**config.mk**
```make
export PLATFORM = asap7
export DESIGN_NAME = tqvp_gera_gray_engine
export DESIGN_NICKNAME = d
export VERILOG_FILES = /design/src/rtl/tqvp_gera_gray_pkg.sv /design/src/rtl/tqvp_gera_gray_serial.sv /design/src/rtl/tqvp_gera_gray_engine.sv
export SDC_FILE = /design/constraint.sdc
export NUM_CORES = 1
export LEC_CHECK = 0
export ABC_CLOCK_PERIOD_IN_PS = 1200
export BUFFER_PORTS_ARGS = -buffer_cell BUFx2_ASAP7_75t_R
export CAP_MARGIN = 20
export CORE_MARGIN = 1.5
export CORE_UTILIZATION = 25
export CORNER = WC
export CTS_CLUSTER_SIZE = 25
export DETAILED_ROUTE_END_ITERATION = 10
export GPL_TIMING_DRIVEN = 0
export PLACE_DENSITY = 0.53
export SLEW_MARGIN = 15
export SYNTH_ARGS = -nofsm -noshare
export SYNTH_HDL_FRONTEND = slang
export SYNTH_SLANG_ARGS = --single-unit
```
**constraint.sdc**
```tcl
# times in ps, capacitances in fF
create_clock -name clk -period 1200 [get_ports clk]
set_input_delay 240 -clock clk [delete_from_list [all_inputs] [get_ports clk]]
set_output_delay 240 -clock clk [all_outputs]
set_load 3 [all_outputs]
```
**src/rtl/tqvp_gera_gray_pkg.sv**
```systemverilog
// Shared definitions for the Gray-code engine peripheral: register map,
// CTRL/STATUS bit positions, conversion FSM states and a byte-select helper.
package tqvp_gera_gray_pkg;

  // Register map (4-bit address space)
  localparam logic [3:0] ADDR_CTRL   = 4'h0;
  localparam logic [3:0] ADDR_OP0    = 4'h1;
  localparam logic [3:0] ADDR_OP3    = 4'h4;
  localparam logic [3:0] ADDR_RES0   = 4'h5;
  localparam logic [3:0] ADDR_RES3   = 4'h8;
  localparam logic [3:0] ADDR_STATUS = 4'h9;
  localparam logic [3:0] ADDR_PRE_LO = 4'hA;
  localparam logic [3:0] ADDR_PRE_HI = 4'hB;
  localparam logic [3:0] ADDR_CNT0   = 4'hC;

  // CTRL bit positions
  localparam int CTRL_MODE     = 0;
  localparam int CTRL_CNT_EN   = 1;
  localparam int CTRL_CNT_DIR  = 2;
  localparam int CTRL_UO_SEL   = 3;
  localparam int CTRL_SOFT_CLR = 7;

  // STATUS bit positions
  localparam int STAT_BUSY    = 0;
  localparam int STAT_DONE    = 1;
  localparam int STAT_OVERRUN = 2;

  // Conversion engine states
  typedef enum logic {
    ST_IDLE = 1'b0,
    ST_CONV = 1'b1
  } gray_state_e;

  // Pick byte idx out of a 32-bit word; narrower values are zero-extended by
  // the caller so bytes beyond the operand width naturally read as zero.
  function automatic logic [7:0] selByte(input logic [31:0] word, input logic [1:0] idx);
    return word[{idx, 3'b000} +: 8];
  endfunction

endpackage

```
**src/rtl/tqvp_gera_gray_serial.sv**
```systemverilog
// Bit-serial Gray converter: one result bit per clock, MSB first.
// bin->gray: r[i] = b[i] ^ b[i+1]; gray->bin: r[i] = g[i] ^ r[i+1].
// The result register only changes on the final bit, so readers never see
// a partially assembled value. Abort returns to idle and zeroes the result.
module tqvp_gera_gray_serial #(
  parameter int WIDTH = 16
) (
  input  logic             clk,
  input  logic             rst_n,
  input  logic             i_start,
  input  logic             i_mode,
  input  logic [WIDTH-1:0] i_op,
  input  logic             i_abort,
  output logic             o_busy,
  output logic             o_done_pulse,
  output logic [WIDTH-1:0] o_result
);
  import tqvp_gera_gray_pkg::*;

  localparam int IW = $clog2(WIDTH);

  gray_state_e      r_state;
  gray_state_e      w_stateNext;
  logic [WIDTH-1:0] r_shift;
  logic [WIDTH-2:0] r_acc;
  logic [WIDTH-1:0] r_result;
  logic [IW-1:0]    r_idx;
  logic             r_mode;
  logic             r_prevIn;
  logic             r_prevOut;
  logic             w_bit;
  logic             w_lastBit;

  // r_prevIn holds the operand bit above the current one, r_prevOut the result
  // bit above; both start at 0 so the MSB passes straight through.
  assign w_bit        = r_mode ? (r_shift[WIDTH-1] ^ r_prevOut) : (r_shift[WIDTH-1] ^ r_prevIn);
  assign w_lastBit    = (r_state == ST_CONV) && (r_idx == '0);
  assign o_busy       = (r_state == ST_CONV);
  assign o_done_pulse = w_lastBit && !i_abort;
  assign o_result     = r_result;

  // State register
  always_ff @(posedge clk or negedge rst_n) begin
    if (!rst_n) begin
      r_state <= ST_IDLE;
    end else begin
      r_state <= w_stateNext;
    end
  end

  // Next-state: launch from idle, leave CONV after the last bit or on abort
  always_comb begin
    w_stateNext = r_state;
    case (r_state)
      ST_IDLE: if (i_start && !i_abort) w_stateNext = ST_CONV;
      ST_CONV: if (i_abort || w_lastBit) w_stateNext = ST_IDLE;
      default: w_stateNext = ST_IDLE;
    endcase
  end

  // Datapath: latch operand/mode on launch, then shift one bit per cycle
  always_ff @(posedge clk or negedge rst_n) begin
    if (!rst_n) begin
      r_shift   <= '0;
      r_acc     <= '0;
      r_result  <= '0;
      r_idx     <= '0;
      r_mode    <= 1'b0;
      r_prevIn  <= 1'b0;
      r_prevOut <= 1'b0;
    end else if (i_abort) begin
      r_result <= '0;
      r_idx    <= '0;
    end else if (r_state == ST_IDLE) begin
      if (i_start) begin
        r_shift   <= i_op;
        r_mode    <= i_mode;
        r_idx     <= IW'(WIDTH - 1);
        r_prevIn  <= 1'b0;
        r_prevOut <= 1'b0;
      end
    end else begin
      r_shift   <= {r_shift[WIDTH-2:0], 1'b0};
      r_prevIn  <= r_shift[WIDTH-1];
      r_prevOut <= w_bit;
      r_acc     <= {r_acc[WIDTH-3:0], w_bit};
      r_idx     <= r_idx - IW'(1);
      if (w_lastBit) begin
        r_result <= {r_acc, w_bit};
      end
    end
  end

endmodule

```
**src/rtl/tqvp_gera_gray_engine.sv**
```systemverilog
// TinyQV peripheral: register file around the bit-serial Gray converter, plus
// a prescaled up/down Gray-code counter. Either result can drive uo_out.
// WIDTH must be a multiple of 8 in 8..32; PRESCALE_W must be at most 32.
module tqvp_gera_gray_engine #(
  parameter int WIDTH      = 16,
  parameter int PRESCALE_W = 16
) (
  input  logic       clk,
  input  logic       rst_n,
  input  logic [7:0] ui_in,
  output logic [7:0] uo_out,
  input  logic [3:0] address,
  input  logic       data_write,
  input  logic [7:0] data_in,
  output logic [7:0] data_out
);
  import tqvp_gera_gray_pkg::*;

  localparam int NBYTES = WIDTH / 8;

  logic [3:0]            r_ctrl;
  logic [WIDTH-1:0]      r_operand;
  logic                  r_done;
  logic                  r_overrun;
  logic [PRESCALE_W-1:0] r_prescale;
  logic [PRESCALE_W-1:0] r_preCnt;
  logic [WIDTH-1:0]      r_cntBin;

  logic                  w_wrCtrl;
  logic                  w_softClear;
  logic                  w_isOp;
  logic [1:0]            w_opIdx;
  logic                  w_launch;
  logic [WIDTH-1:0]      w_opLaunch;
  logic                  w_cntZero;
  logic                  w_busy;
  logic                  w_donePulse;
  logic [WIDTH-1:0]      w_result;
  logic [WIDTH-1:0]      w_cntGray;
  logic [31:0]           w_result32;
  logic [31:0]           w_cntGray32;
  logic [31:0]           w_prescale32;
  logic                  _unused;

  assign _unused = &{1'b0, ui_in};

  assign w_wrCtrl    = data_write && (address == ADDR_CTRL);
  assign w_softClear = w_wrCtrl && data_in[CTRL_SOFT_CLR];
  assign w_isOp      = data_write && (address >= ADDR_OP0) && (address <= ADDR_OP3);
  assign w_opIdx     = 2'(address - ADDR_OP0);
  assign w_launch    = w_isOp && !w_busy && (int'(w_opIdx) == NBYTES - 1);
  assign w_cntZero   = data_write && (address == ADDR_CNT0);

  assign w_cntGray    = r_cntBin ^ (r_cntBin >> 1);
  assign w_result32   = 32'(w_result);
  assign w_cntGray32  = 32'(w_cntGray);
  assign w_prescale32 = 32'(r_prescale);

  assign uo_out = r_ctrl[CTRL_UO_SEL] ? w_cntGray[7:0] : w_result[7:0];

  // The launching MSB byte comes straight off the bus; lower bytes from the register
  always_comb begin
    w_opLaunch = r_operand;
    w_opLaunch[WIDTH-1 -: 8] = data_in;
  end

  tqvp_gera_gray_serial #(
    .WIDTH(WIDTH)
  ) u_serial (
    .clk          (clk),
    .rst_n        (rst_n),
    .i_start      (w_launch),
    .i_mode       (r_ctrl[CTRL_MODE]),
    .i_op         (w_opLaunch),
    .i_abort      (w_softClear),
    .o_busy       (w_busy),
    .o_done_pulse (w_donePulse),
    .o_result     (w_result)
  );

  // CTRL: a soft_clear write leaves the stored control bits untouched
  always_ff @(posedge clk or negedge rst_n) begin
    if (!rst_n) begin
      r_ctrl <= '0;
    end else if (w_wrCtrl && !data_in[CTRL_SOFT_CLR]) begin
      r_ctrl <= data_in[3:0];
    end
  end

  // OPERAND bytes: accepted only while idle; bytes beyond WIDTH are ignored
  always_ff @(posedge clk or negedge rst_n) begin
    if (!rst_n) begin
      r_operand <= '0;
    end else if (w_isOp && !w_busy) begin
      for (int k = 0; k < NBYTES; k++) begin
        if (int'(w_opIdx) == k) begin
          r_operand[8*k +: 8] <= data_in;
        end
      end
    end
  end

  // STATUS sticky bits: a done pulse outranks a same-cycle clear so it is never lost
  always_ff @(posedge clk or negedge rst_n) begin
    if (!rst_n) begin
      r_done    <= 1'b0;
      r_overrun <= 1'b0;
    end else if (w_softClear) begin
      r_done    <= 1'b0;
      r_overrun <= 1'b0;
    end else begin
      if (data_write && (address == ADDR_STATUS)) begin
        r_done    <= 1'b0;
        r_overrun <= 1'b0;
      end
      if (w_donePulse) begin
        r_done <= 1'b1;
      end
      if (w_isOp && w_busy) begin
        r_overrun <= 1'b1;
      end
    end
  end

  // PRESCALE lo/hi bytes; bits beyond PRESCALE_W do not exist
  always_ff @(posedge clk or negedge rst_n) begin
    if (!rst_n) begin
      r_prescale <= '0;
    end else if (data_write) begin
      for (int b = 0; b < PRESCALE_W; b++) begin
        if ((address == ADDR_PRE_LO) && (b < 8)) begin
          r_prescale[b] <= data_in[b % 8];
        end
        if ((address == ADDR_PRE_HI) && (b >= 8) && (b < 16)) begin
          r_prescale[b] <= data_in[b % 8];
        end
      end
    end
  end

  // Prescaler and counter: >= compare so a lowered PRESCALE applies at once,
  // and a zeroing write wins over a step in the same cycle
  always_ff @(posedge clk or negedge rst_n) begin
    if (!rst_n) begin
      r_preCnt <= '0;
      r_cntBin <= '0;
    end else if (w_softClear || w_cntZero) begin
      r_preCnt <= '0;
      r_cntBin <= '0;
    end else if (r_ctrl[CTRL_CNT_EN]) begin
      if (r_preCnt >= r_prescale) begin
        r_preCnt <= '0;
        r_cntBin <= r_ctrl[CTRL_CNT_DIR] ? (r_cntBin - WIDTH'(1)) : (r_cntBin + WIDTH'(1));
      end else begin
        r_preCnt <= r_preCnt + PRESCALE_W'(1);
      end
    end
  end

  // Read mux: combinational from address, unmapped or write-only bytes read 0
  always_comb begin
    data_out = '0;
    case (address)
      ADDR_CTRL:   data_out = {4'b0000, r_ctrl};
      ADDR_STATUS: data_out = {5'b00000, r_overrun, r_done, w_busy};
      ADDR_PRE_LO: data_out = selByte(w_prescale32, 2'd0);
      ADDR_PRE_HI: data_out = selByte(w_prescale32, 2'd1);
      default: begin
        if ((address >= ADDR_RES0) && (address <= ADDR_RES3)) begin
          data_out = selByte(w_result32, 2'(address - ADDR_RES0));
        end else if (address >= ADDR_CNT0) begin
          data_out = selByte(w_cntGray32, 2'(address - ADDR_CNT0));
        end
      end
    endcase
  end

endmodule

```
== Yosys cells after proc, flatten, opt, wreduce, memory -nomap -nowiden ==
Index checks and enable logic that the tools add are counted.
Operators by class
  multiplexer cells: 31
  reduce and logical (&&, ||, !) cells: 38
  add/subtract/negate cells: 7
  bitwise operators: 5
  magnitude comparators: 6
  shift-type cells: 2
  equality and inequality tests: 5
Operators by type and width (number)
  $mux W16: 12
  $shiftx A32 B6 Y8: 2
  $add A16 B1 Y16 const B: 2
  $pmux W8 S4: 1
  $mux W8: 3
  $eq A4 B4 Y1 const B: 4
  $ge A16 B16 Y1: 1
  $sub A16 B1 Y16 const B: 1
  $xor A16 B15 Y16: 1
  $logic_and A1 B1 Y1: 14
  $reduce_and A2 Y1: 7
  $mux W4: 3
  $mux W1: 11
  $reduce_bool A2 Y1: 5
  $reduce_bool A3 Y1: 3
  $logic_not A4 Y1: 2
  $sub A2 B1 Y2 const B: 3
  $ge A4 B1 Y1 const B: 1
  $ge A4 B3 Y1 const B: 1
  $ge A4 B4 Y1 const B: 1
  $le A4 B3 Y1 const B: 1
  $le A4 B4 Y1 const B: 1
  $sub A4 B1 Y4 const B: 1
  $logic_not A1 Y1: 3
  other kinds (7): 10
Storage, ports and cells
  output and inout port bits: 16
  word-level logic and storage cells: 110
  input bits: 23
  bits in registers: 117

== Longest topological paths before layout ==
Gate-level depths: netlist of run 1.
  depth after elaboration: 8
  mapped depth: 11
  mapped depth without buffers: 9

== Cells and area by module ==
From an unflattened synthesis of run 1, not the netlist that was laid out.
Second synthesis, totals
  cell total of the unflattened synthesis: 766
  area total of the unflattened synthesis: 107.805 sq um
By module, submodules not included
  tqvp_gera_gray_engine: area each 70.115 sq um, cells an instance 541, sequential area each 23.503 sq um, times used 1
  tqvp_gera_gray_serial: area each 37.689 sq um, cells an instance 225, sequential area each 20.849 sq um, times used 1

== Least setup slack after synthesis of run 1 ==
Ideal clock, no wire load.
  path kind: input to output
  start: input address[0]
  end: output data_out[3]
  cell stages on the path: 9
  arrival: 585.0 ps
  setup slack: 375.0 ps
  path buffers: 2
  required time: 960.0 ps
  cell sequence: BUFx3 -> INVx2 -> NAND2x2 -> OR3x1 -> BUFx2 -> OA222x2 -> INVx1 -> AO21x1 -> AO21x1
Between the ends
  word-level cells in the longest chain between the ends: 5
  elaborated cells on any way between the ends: 15
  classes of those cells: 2 x add/sub; 3 x order compare; 3 x eq/ne; 2 x shift; 3 x mux; 2 x reduce/logical
RTL lines
  start: declaration: line tqvp_gera_gray_engine.sv:12  | input logic [3:0] address,
  $sub A2 B1 Y2: line tqvp_gera_gray_engine.sv:172  | data_out = selByte(w_cntGray32, 2'(address - ADDR_CNT0));
  $shiftx A32 B6 Y8: line tqvp_gera_gray_pkg.sv:37  | return word[{idx, 3'b000} +: 8];
  $mux W8: line tqvp_gera_gray_engine.sv:171  | end else if (address >= ADDR_CNT0) begin
  $mux W8: line tqvp_gera_gray_engine.sv:169  | if ((address >= ADDR_RES0) && (address <= ADDR_RES3)) begin
  $pmux W8 S4 *: line tqvp_gera_gray_engine.sv:163  | case (address)
  end: declaration: line tqvp_gera_gray_engine.sv:15  | output logic [7:0] data_out
Mark *: on every way between the ends. The rest lies on a longest branch, timed or not.

== Worst setup path in the final report of run 1 ==
Same ends and word-level chain as after synthesis.

==> impl_metrics.tcl, run 1 <==
set metrics [dict create \
    syn_area_um2 103.9 \
    grt_pass1_wl_um 3660 \
    ctsLongestPathBuffers 2 \
    async_flop_share_pct 100.0 \
    clk_latency_ps 125 \
    cts_hold_buffers 0 \
    start_util_pct 25.19 \
    worst_pin_slew_ps 163.5 \
    drt-total-wl_um 2382 \
    clock_skew_ps 8.055 \
    fp.coreArea_um2 412.3 \
    drt-pass1-iter-count 4 \
    rows 75 \
    cp_top_family "buffers and inverters" \
    ys_warn_count 1 \
    setup_viol 0 \
    intPower_mw 0.2812 \
    fin_tns_setup_ps 0 \
    cts_tree "built" \
    path_cells "BUFx3, INVx2, NAND2x2, OR3x1, BUFx2, OA222x2, INVx1, AO21x1, AO21x1, BUFx2" \
    switching_share_pct 35.51 \
    io_pins 39 \
    grt-ovfl-total 0 \
    seq_area_um2 44.35 \
    clock-root-buffer "BUFx4" \
    power.switching_mw 0.1555 \
    drt_iter0_markers 201 \
    critPathRequiredTime_ps 960 \
    layout_common_cells "DFFASRHQNx1, TIEHIx1, BUFx2" \
    cts_setup_buffers 0 \
    grt_pass1_vias 6546 \
    fillerInstances 1921 \
    synth_seq_cells 117 \
    hold_path_class "reg -> reg" \
    ant_nets 0 \
    drc 0 \
    io_buffer_count 28 \
    power_density_nw_per_um2 3616 \
    cts_resized 0 \
    min_path_cells 1 \
    r2r_start "r_ctrl[2]" \
    grt_max_degree 48 \
    cp_num_buf_inv 5 \
    viasPerCell 7.148 \
    leakagePower_nw 1213 \
    timing.fmax_mhz 1115 \
    hp-start "u_serial.r_shift[13]" \
    area_growth_pct 16.62 \
    place.gp.congestion 0.5565 \
    place.detailed.hpwl_um 1769 \
    max-slew-margin-rel_pct 48.89 \
    h-tree-depth 4 \
    pwr-share-comb_pct 39.0 \
    synth_ff_type "DFFASRHQNx1" \
    dieArea_um2 546.7 \
    syn_avg_cell_area_um2 0.1452 \
    crit_type "in -> out" \
    r2r-end "r_cntBin[10]" \
    post-route-period-util_pct 74.72 \
    clkPwrFrac_pct 22.2 \
    die_h_um 23.38 \
    drive_above_1_share_pct 30.75 \
    diodes 0 \
    holdPathEnd "u_serial.r_shift[13]" \
    layout_min_cycle_time_ps 896.6 \
    multi_input_area_um2 53.07 \
    placed_area_um2 116.3 \
    slowest_stage "OA222x2" \
    crit_fanout 10 \
    path_clk_slew_ps 21 \
    wl_per_cell_um 2.288 \
    rsz0062_at_grt "false" \
    critPathMaxStageDelay_ps 68 \
    cts.sinks 117 \
    pwr-share-seq_pct 38.8 \
    numCtsBuffers 17 \
    r2r_slack_ps 554 \
    synth_cells 715 \
    cp-start-kind "primary input" \
    finalInstanceArea_um2 121.1 \
    irDropWorstVdd_mv 0.9040 \
    cp.arrival_ps 657 \
    final_nets 904 \
    grt_util_all_layers_pct 5.210 \
    hold_viol 0 \
    final_max_slew_viol_count 0 \
    crit_path_end_kind "output pin" \
    reg2regPathDepth 10 \
    vias 7441 \
    die_w_um 23.38 \
    yosysSeqAreaShare_pct 42.71 \
    maxCapViolCount 0 \
    status "complete, no violations" \
    ys_types 39 \
]
## layer usage
metal  share of wire, %  routed length (µm)  vias to the layer above  global-route usage (%)
M7                    0                   0                        -                       0
M6                    0                   0                        0                       0
M5                  2.7                  65                        0                   1.402
M4                  5.4                 128                       52                   1.314
M2                   42                1003                     4378                   12.41
M1                    -                   -                     2727                       -
M3                   50                1184                      284                   10.28
## stage by stage
| step | cells | utilization [%] | hold slack, ps | setup WS, ps | total power, mW |
|---|---|---|---|---|---|
| finish | 1041 | 29.38 | 81.60 | 303.4 | 0.4379 |
| floorplan | 831 | - | 79.15 | 375.0 | 0.3128 |
| global route | 1041 | 29.38 | 85.12 | 291.1 | 0.4556 |
| global placement | 1009 | 27.98 | 82.09 | 301.2 | 0.3420 |
| detailed placement | 1011 | 28.21 | 82.53 | 302.9 | 0.3432 |
| CTS | 1041 | 29.38 | 82.41 | 302.4 | 0.4406 |
## final cells by class
| type | instances | area share, % |
|---|---|---|
| Multi-Input combinational cell | 488 | 43.82 |
| Sequential cell | 117 | 36.62 |
| Tie cell | 117 | 4.225 |
| Tap cell | 150 | 3.611 |
| Clock buffer | 23 | 3.527 |
| Buffer | 54 | 3.274 |
| Timing Repair Buffer | 30 | 2.468 |
| Inverter | 55 | 1.998 |
| Clock inverter | 7 | 0.4574 |
## state kept, by name, summed over array words and instances (netlist names), 4 cells and up
name / flops
r_prescale: 16
u_serial.r_shift: 16
r_preCnt: 16
u_serial.r_idx: 4
r_cntBin: 16
u_serial.r_acc: 15
u_serial.o_result: 16
r_ctrl: 4
r_operand: 8
## power groups by stage
stage,Combinational (mW),Clock (mW),Sequential [mW]
after floorplan,0.147,0,0.166
after global placement,0.170,0,0.172
after global routing,0.181,0.102,0.173
final,0.171,0.0970,0.170
after CTS,0.172,0.0984,0.170
after detailed placement,0.172,0,0.172
## logic make-up (layout without fill, tap and decap cells)
group                    Yosys count  count (layout)  share of synthesized area (%)
AND/OR/NAND/NOR                  230             230                          20.24
AO/OA/AOI/OAI                    222             222                          25.28
flip-flops                       117             117                          42.71
buffers and inverters            109             169                          6.149
XOR/XNOR                          34              34                          5.251
adder cells (fa/ha/maj)            2               2                         0.3229
other                              1             117                        0.04212
## worst max-delay path by stage
stage | from | end | depth (start not counted)
after floorplan | address[0] | data_out[3] | 9
after global placement | address[0] | data_out[3] | 10
after detailed placement | address[0] | data_out[3] | 10
after CTS | address[0] | data_out[3] | 10
after global routing | address[0] | data_out[3] | 10
final | address[0] | data_out[3] | 10
## synth_stat cells (10+ instances only)
library cell | n | area share (%)
AND2x2 | 42 | 3.5
NOR2x1 | 22 | 1.9
OAI21x1 | 12 | 1.3
OA21x2 | 36 | 3.5
OAI22x1 | 40 | 5.6
AO32x1 | 10 | 1.1
AO21x1 | 45 | 3.8
NAND2x1 | 70 | 5.9
AOI21x1 | 29 | 3.3
OR4x1 | 13 | 1.3
AND4x1 | 10 | 0.98
BUFx2 | 52 | 3.7
OR2x2 | 12 | 1.0
INVx1 | 54 | 2.3
OR3x1 | 26 | 2.2
AND3x1 | 21 | 1.8
DFFASRHQNx1 | 117 | 43
OA211x2 | 25 | 2.8
XOR2x2 | 14 | 2.2
XNOR2x2 | 20 | 3.1
## worst register-to-register path, stage delays in order (launching register included)
cell and delay (ps):
DFFASRHQNx1 106, INVx1 50, BUFx2 66, FAx1 94, AND3x1 61, AND3x1 45
AND4x1 54, OAI22x1 28, XNOR2x2 52, AO31x2 34, OAI22x1 17
No activity file was read; power rests on OpenSTA's default activity.
==> run 2: changes to the inputs <==
- ABC_AREA: default -> 1
- ABC_CLOCK_PERIOD_IN_PS: 1200 -> 890
- clock period: 1200 -> 890 ps (I/O delays scaled with it)
==> run 2 against run 1 <==
- synthesized cell count grew 22%
- hold slack lost 21 ps
- register-to-register slack lost 210 ps
- combinational power grew 110%
- worst setup slack lost 160 ps
- die area grew 10%
- critical path depth shrank 1
- global-route usage is essentially flat
- final area grew 12%
- highest routed layer unchanged
==> impl_metrics.tcl, run 2 <==
set metrics [dict create \
    dr_wl_m4_um 107 \
    grt_max_degree 48 \
    ctsLongestPathBuffers 2 \
    start_util_pct 25.33 \
    yosysTopAreaCell "DFFASRHQNx1" \
    yosysMostFrequentCell "INVx1" \
    cp-start-kind "primary input" \
    synth_seq_cells 117 \
    layout_commonest_cell "INVx1" \
    vias 7815 \
    viasPerCell 6.459 \
    crit_fanout 8 \
    numCtsBuffers 17 \
    post-route-period-util_pct 83.46 \
    diodes 0 \
    power_density_nw_per_um2 5504 \
    leakagePower_nw 1355 \
    final_max_slew_viol_count 0 \
    clock-root-buffer "BUFx8" \
    cts_setup_buffers 0 \
    yosysSeqAreaShare_pct 38.20 \
    fin_tns_setup_ps 0 \
    clk_latency_ps 120 \
    grt_use_m2_pct 12.11 \
    hold_path_class "in -> async" \
    maxCapViolCount 0 \
    clock_skew_ps 15.62 \
    use_m3_pct 10.42 \
    max-slew-margin-rel_pct 52.41 \
    drc 0 \
    cp.arrival_ps 565 \
    synth_cells 874 \
    drive_above_1_share_pct 23.48 \
    worst_pin_slew_ps 152.3 \
    drt-total-wl_um 2533 \
    hold_viol 0 \
    grt_util_all_layers_pct 5.166 \
    setup_viol 0 \
    cp_top_family "simple AND/OR/NAND/NOR gates" \
    yosys-top-cells-area "DFFASRHQNx1, NAND2x1, XOR2x2" \
    crit_type "in -> out" \
    instances_no_fill 1210 \
    status "complete, no violations" \
    synthTopCellsByCount "INVx1, DFFASRHQNx1, NAND2x1" \
    path_cells "BUFx12f, INVx1, NOR2x1, AND2x2, AO21x1, AND2x2, AO21x1, OR3x1, BUFx2" \
    layout_min_cycle_time_ps 742.8 \
    layout_common_cells "INVx1, DFFASRHQNx1, TIEHIx1" \
    path_clk_slew_ps 20 \
    fp.coreArea_um2 458.4 \
    slowest_stage "NOR2x1" \
    grt_pass1_wl_um 3932 \
    syn_area_um2 116.1 \
    dp_cells 1179 \
    area_growth_pct 17.14 \
    rsz0062_at_grt "false" \
    cts.sinks 117 \
    cts_tree "built" \
    die_h_um 24.55 \
    h-tree-depth 4 \
    dieArea_um2 602.8 \
    synth_ff_type "DFFASRHQNx1" \
    grt-ovfl-total 0 \
    wl_per_cell_um 2.093 \
    critPathMaxStageDelay_ps 68 \
    fin_hold_ws_ps 60.94 \
    pre_cts_ws_ps 146.8 \
    io_pins 39 \
    ys_types 36 \
    final_util_pct 29.67 \
    drt-pass1-iter-count 3 \
    ys_warn_count 1 \
    place.detailed.hpwl_um 1964 \
    critPathRequiredTime_ps 712 \
    cts_hold_buffers 0 \
    drt_iter0_markers 157 \
    cts_resized 0 \
    ant_nets 0 \
    m2_length_um 1084 \
    synth_top_area_share_pct 38.20 \
    place.gp.congestion 0.5410 \
    die_w_um 24.55 \
    grt-busiest-layer "M2" \
    syn_avg_cell_area_um2 0.1329 \
    crit_path_end_kind "output pin" \
    timing.fmax_mhz 1346 \
    m3_length_um 1279 \
    cp_num_buf_inv 3 \
    async_flop_share_pct 100.0 \
    final_nets 1064 \
    io_buffer_count 29 \
    finalWorstSetupSlack_ps 147.2 \
    grtUsagem4_pct 1.116 \
    irDropWorstVdd_mv 1.576 \
    grt_pass1_vias 7167 \
    rows 79 \
]
## run 2: changes by cell type after synthesis, sizes merged, moves of 21 or more
cell	before	now
INV	55	139
OAI21	12	55
AO21	45	85
OA211	25	3
NAND2	71	101
AO22	6	27
NOR2	22	86
XOR2	14	47
OAI22	40	1
BUF	54	33
## run 2: kinds of logic after synthesis
group / Yosys count / share of synthesized area [%]
adder cells (fa/ha/maj): 2 / 0.2888
other: 1 / 0.03767
flip-flops: 117 / 38.20
AND/OR/NAND/NOR: 280 / 22.74
XOR/XNOR: 64 / 8.840
AO/OA/AOI/OAI: 238 / 22.00
buffers and inverters: 172 / 7.898
## run 2: final cells by class
class	instances	area (µm²)
fillers	2120	322.4
multi-input cells	584	62.55
flip-flops and latches	117	44.35
inverters	139	6.226
clock buffers	19	5.555
tie cells	117	5.118
well taps	158	4.607
repair buffers	31	3.062
plain buffers	33	2.945
clock inverters	12	1.604
## run 2: path summary, 6_finish.rpt
path / start / cells past startpoint / to / slack (ps)
setup / recovery: address[0] / 9 / data_out[2] / 147
hold / removal: rst_n / 1 / r_cntBin[4] / 61
setup reg to reg: r_preCnt[15] / 11 / r_cntBin[10] / 341
hold reg to reg: u_serial.r_idx[2] / 1 / u_serial.r_idx[2] / 85
max in group asynchronous: rst_n / 2 / u_serial.r_idx[1] / 703
min in group clk: u_serial.r_idx[2] / 1 / u_serial.r_idx[2] / 85
## run 2: stage by stage
step	total power, mW	instance area, µm²
floorplan	0.5240	121.2
global placement	0.5726	127.9
detailed placement	0.5750	128.9
CTS	0.7550	136.0
global route	0.7815	136.0
finish	0.7486	136.0
## run 2: metal layers
metal / part of all wire, % / up-vias
M1: - / 3026
M2: 43 / 4528
M3: 50 / 219
M4: 4.2 / 42
M5: 2.5 / 0
M6: 0 / 0
M7: 0 / -
## run 2: report_power, final
part | internal [mW] | switching (mW) | total (mW)
sequential | 0.169 | 0.0363 | 0.206
clock | 0.111 | 0.0667 | 0.178
combinational | 0.171 | 0.193 | 0.365
==> run 3: changes to the inputs <==
- ABC_CLOCK_PERIOD_IN_PS: 890 -> 610
- PLACE_DENSITY: 0.53 -> 0.54
- clock period: 890 -> 610 ps (I/O delays scaled with it)
==> run 3 against run 2 <==
- count of clock-buffer cells in the layout increased by 7
- critical path type is now reg -> out
- clock power increased by 51%
- non-clock buffer count increased by 8
- via count increased by 1.3%
- final area increased by 0.51%
- hold slack got worse by 53 ps
- clock skew decreased by 7.0 ps
- cell count increased by 0.66%
- power increased by 48%
- sequential power increased by 45%
- the run now ends with negative setup slack unresolved
==> impl_metrics.tcl, run 3 (synthesized netlist as in run 2, its figures left out) <==
set metrics [dict create \
    status "finished with violations" \
    violations "negative setup slack" \
    worst_pin_slew_ps 152.9 \
    slowest_stage "DFFASRHQNx1" \
    cts_hold_buffers 0 \
    clock_skew_ps 8.651 \
    wl_per_cell_um 2.072 \
    rows 79 \
    final_nets 1072 \
    critPathRequiredTime_ps 488 \
    cts.sinks 117 \
    pwr-share-seq_pct 26.9 \
    area_growth_pct 17.74 \
    start_util_pct 25.33 \
    r2r_slack_ps 58 \
    hold_viol 0 \
    layout_min_cycle_time_ps 629.0 \
    irDropWorstVdd_mv 2.270 \
    maxCapViolCount 0 \
    layout_common_cells "INVx1, DFFASRHQNx1, TIEHIx1" \
    place.gp.congestion 0.5556 \
    clkPwrFrac_pct 24.2 \
    fin_tns_setup_ps -37.29 \
    power.switching_mw 0.4233 \
    diodes 0 \
    placed_area_um2 128.9 \
    ant_nets 0 \
    power_density_nw_per_um2 8098 \
    vias 7918 \
    power_mw 1.107 \
    grt_max_degree 49 \
    drt_iter0_markers 143 \
    grt_pass1_vias 7138 \
    final_max_slew_viol_count 0 \
    io_buffer_count 29 \
    crit_path_end_kind "output pin" \
    finalWorstSetupSlack_ps -18.95 \
    numCtsBuffers 17 \
    cp.arrival_ps 507 \
    crit_type "reg -> out" \
    hold_path_class "in -> async" \
    r2r-end "r_cntBin[13]" \
    intPower_mw 0.6824 \
    drt-total-wl_um 2524 \
    die_w_um 24.55 \
    io_pins 39 \
    dp_cells 1179 \
    finalInstanceArea_um2 136.7 \
    dieArea_um2 602.8 \
    cp-start-kind "flip-flop" \
    path_clk_slew_ps 18 \
    h-tree-depth 4 \
    critPathMaxStageDelay_ps 113 \
    switching_share_pct 38.24 \
    layout_commonest_cell "INVx1" \
    clk_latency_ps 115 \
    crit_fanout 4 \
    reg2regPathDepth 11 \
    instances_no_fill 1218 \
    r2r_start "r_preCnt[15]" \
    setup_viol 2 \
    die_h_um 24.55 \
    final_util_pct 29.82 \
    grt_pass1_wl_um 3895 \
    place.detailed.hpwl_um 1952 \
    clock-root-buffer "BUFx8" \
    cts_tree "built" \
    drive_above_1_share_pct 24.34 \
    rsz0062_at_grt "true" \
    pwr-share-comb_pct 48.8 \
    grt-ovfl-total 0 \
    post-route-period-util_pct 103.1 \
    fp.coreArea_um2 458.4 \
    timing.critical_path.from "r_cntBin[10]" \
    max-slew-margin-rel_pct 52.22 \
    ctsLongestPathBuffers 2 \
    drc 0 \
    grt_util_all_layers_pct 5.108 \
    timing.fmax_mhz 1590 \
    leakagePower_nw 1379 \
    drt-pass1-iter-count 3 \
    viasPerCell 6.501 \
    path_cells "XOR2x2, AND2x2, AO21x1, AND2x2, AO21x1, OR3x1, BUFx3" \
]
==> run 3: changes by cell type in the layout (fill, tap and decap cells not counted), sizes merged <==
cell | before | now
BUF | 83 | 98
INV | 149 | 144
CKINVDC | 2 | 0
==> run 3: worst max-delay path by stage <==
| stage | cells after the start | to |
|---|---|---|
| detailed placement | 9 | data_out[2] |
| finish | 7 | data_out[1] |
| floorplan | 8 | data_out[1] |
| global route | 7 | data_out[2] |
| global placement | 9 | data_out[2] |
| CTS | 7 | data_out[1] |
==> run 3: layout make-up <==
cell class,instances,area (µm²)
Buffer,33,2.945
Inverter,139,6.255
Timing Repair Buffer,39,3.732
Tie cell,117,5.118
Fill cell,2096,321.7
Clock inverter,5,0.4374
Sequential cell,117,44.35
Tap cell,158,4.607
Multi-Input combinational cell,584,62.61
Clock buffer,26,6.663
==> run 3: metal layers <==
| layer | track usage, % | wire [µm] | up-vias |
|---|---|---|---|
| M5 | 1.505 | 57 | 0 |
| M3 | 10.44 | 1283 | 260 |
| M1 | - | - | 3042 |
| M6 | 0 | 0 | 0 |
| M4 | 1.148 | 129 | 44 |
| M2 | 11.77 | 1053 | 4572 |
| M7 | 0 | 0 | - |
==> run 3: power by group through the flow <==
stage               clock, mW  sequential (mW)  combinational (mW)
floorplan                   0            0.295               0.469
global placement            0            0.304               0.530
detailed placement          0            0.303               0.534
CTS                     0.272            0.299               0.542
global route            0.280            0.303               0.570
finish                  0.268            0.298               0.541
==> run 3: per-stage QoR <==
step / hold slack, ps / worst slack [ps]
floorplan: 79.50 / 65.38
detailed placement: 82.45 / -17.39
global placement: 83.54 / -18.68
CTS: 3.325 / -27.21
finish: 8.278 / -18.95
global route: 1.478 / -33.39
==> run 3: timing repair <==
| item | CTS | global route |
|---|---|---|
| endpoints found under the setup margin | 8 | 8 |
| gates resized for setup | 5 | 3 |
| hold endpoints to repair | 0 | 0 |
| pin swaps | 1 | 1 |
| setup buffers | 4 | 4 |
==> run 3: worst max-delay path: cells and delay by family, from the launching register on <==
kind / cells / cell delay (ps)
AND/OR/NAND/NOR: 3 / 114
flip-flops: 1 / 113
buffers and inverters: 1 / 39
XOR/XNOR: 1 / 54
AO/OA/AOI/OAI: 2 / 70
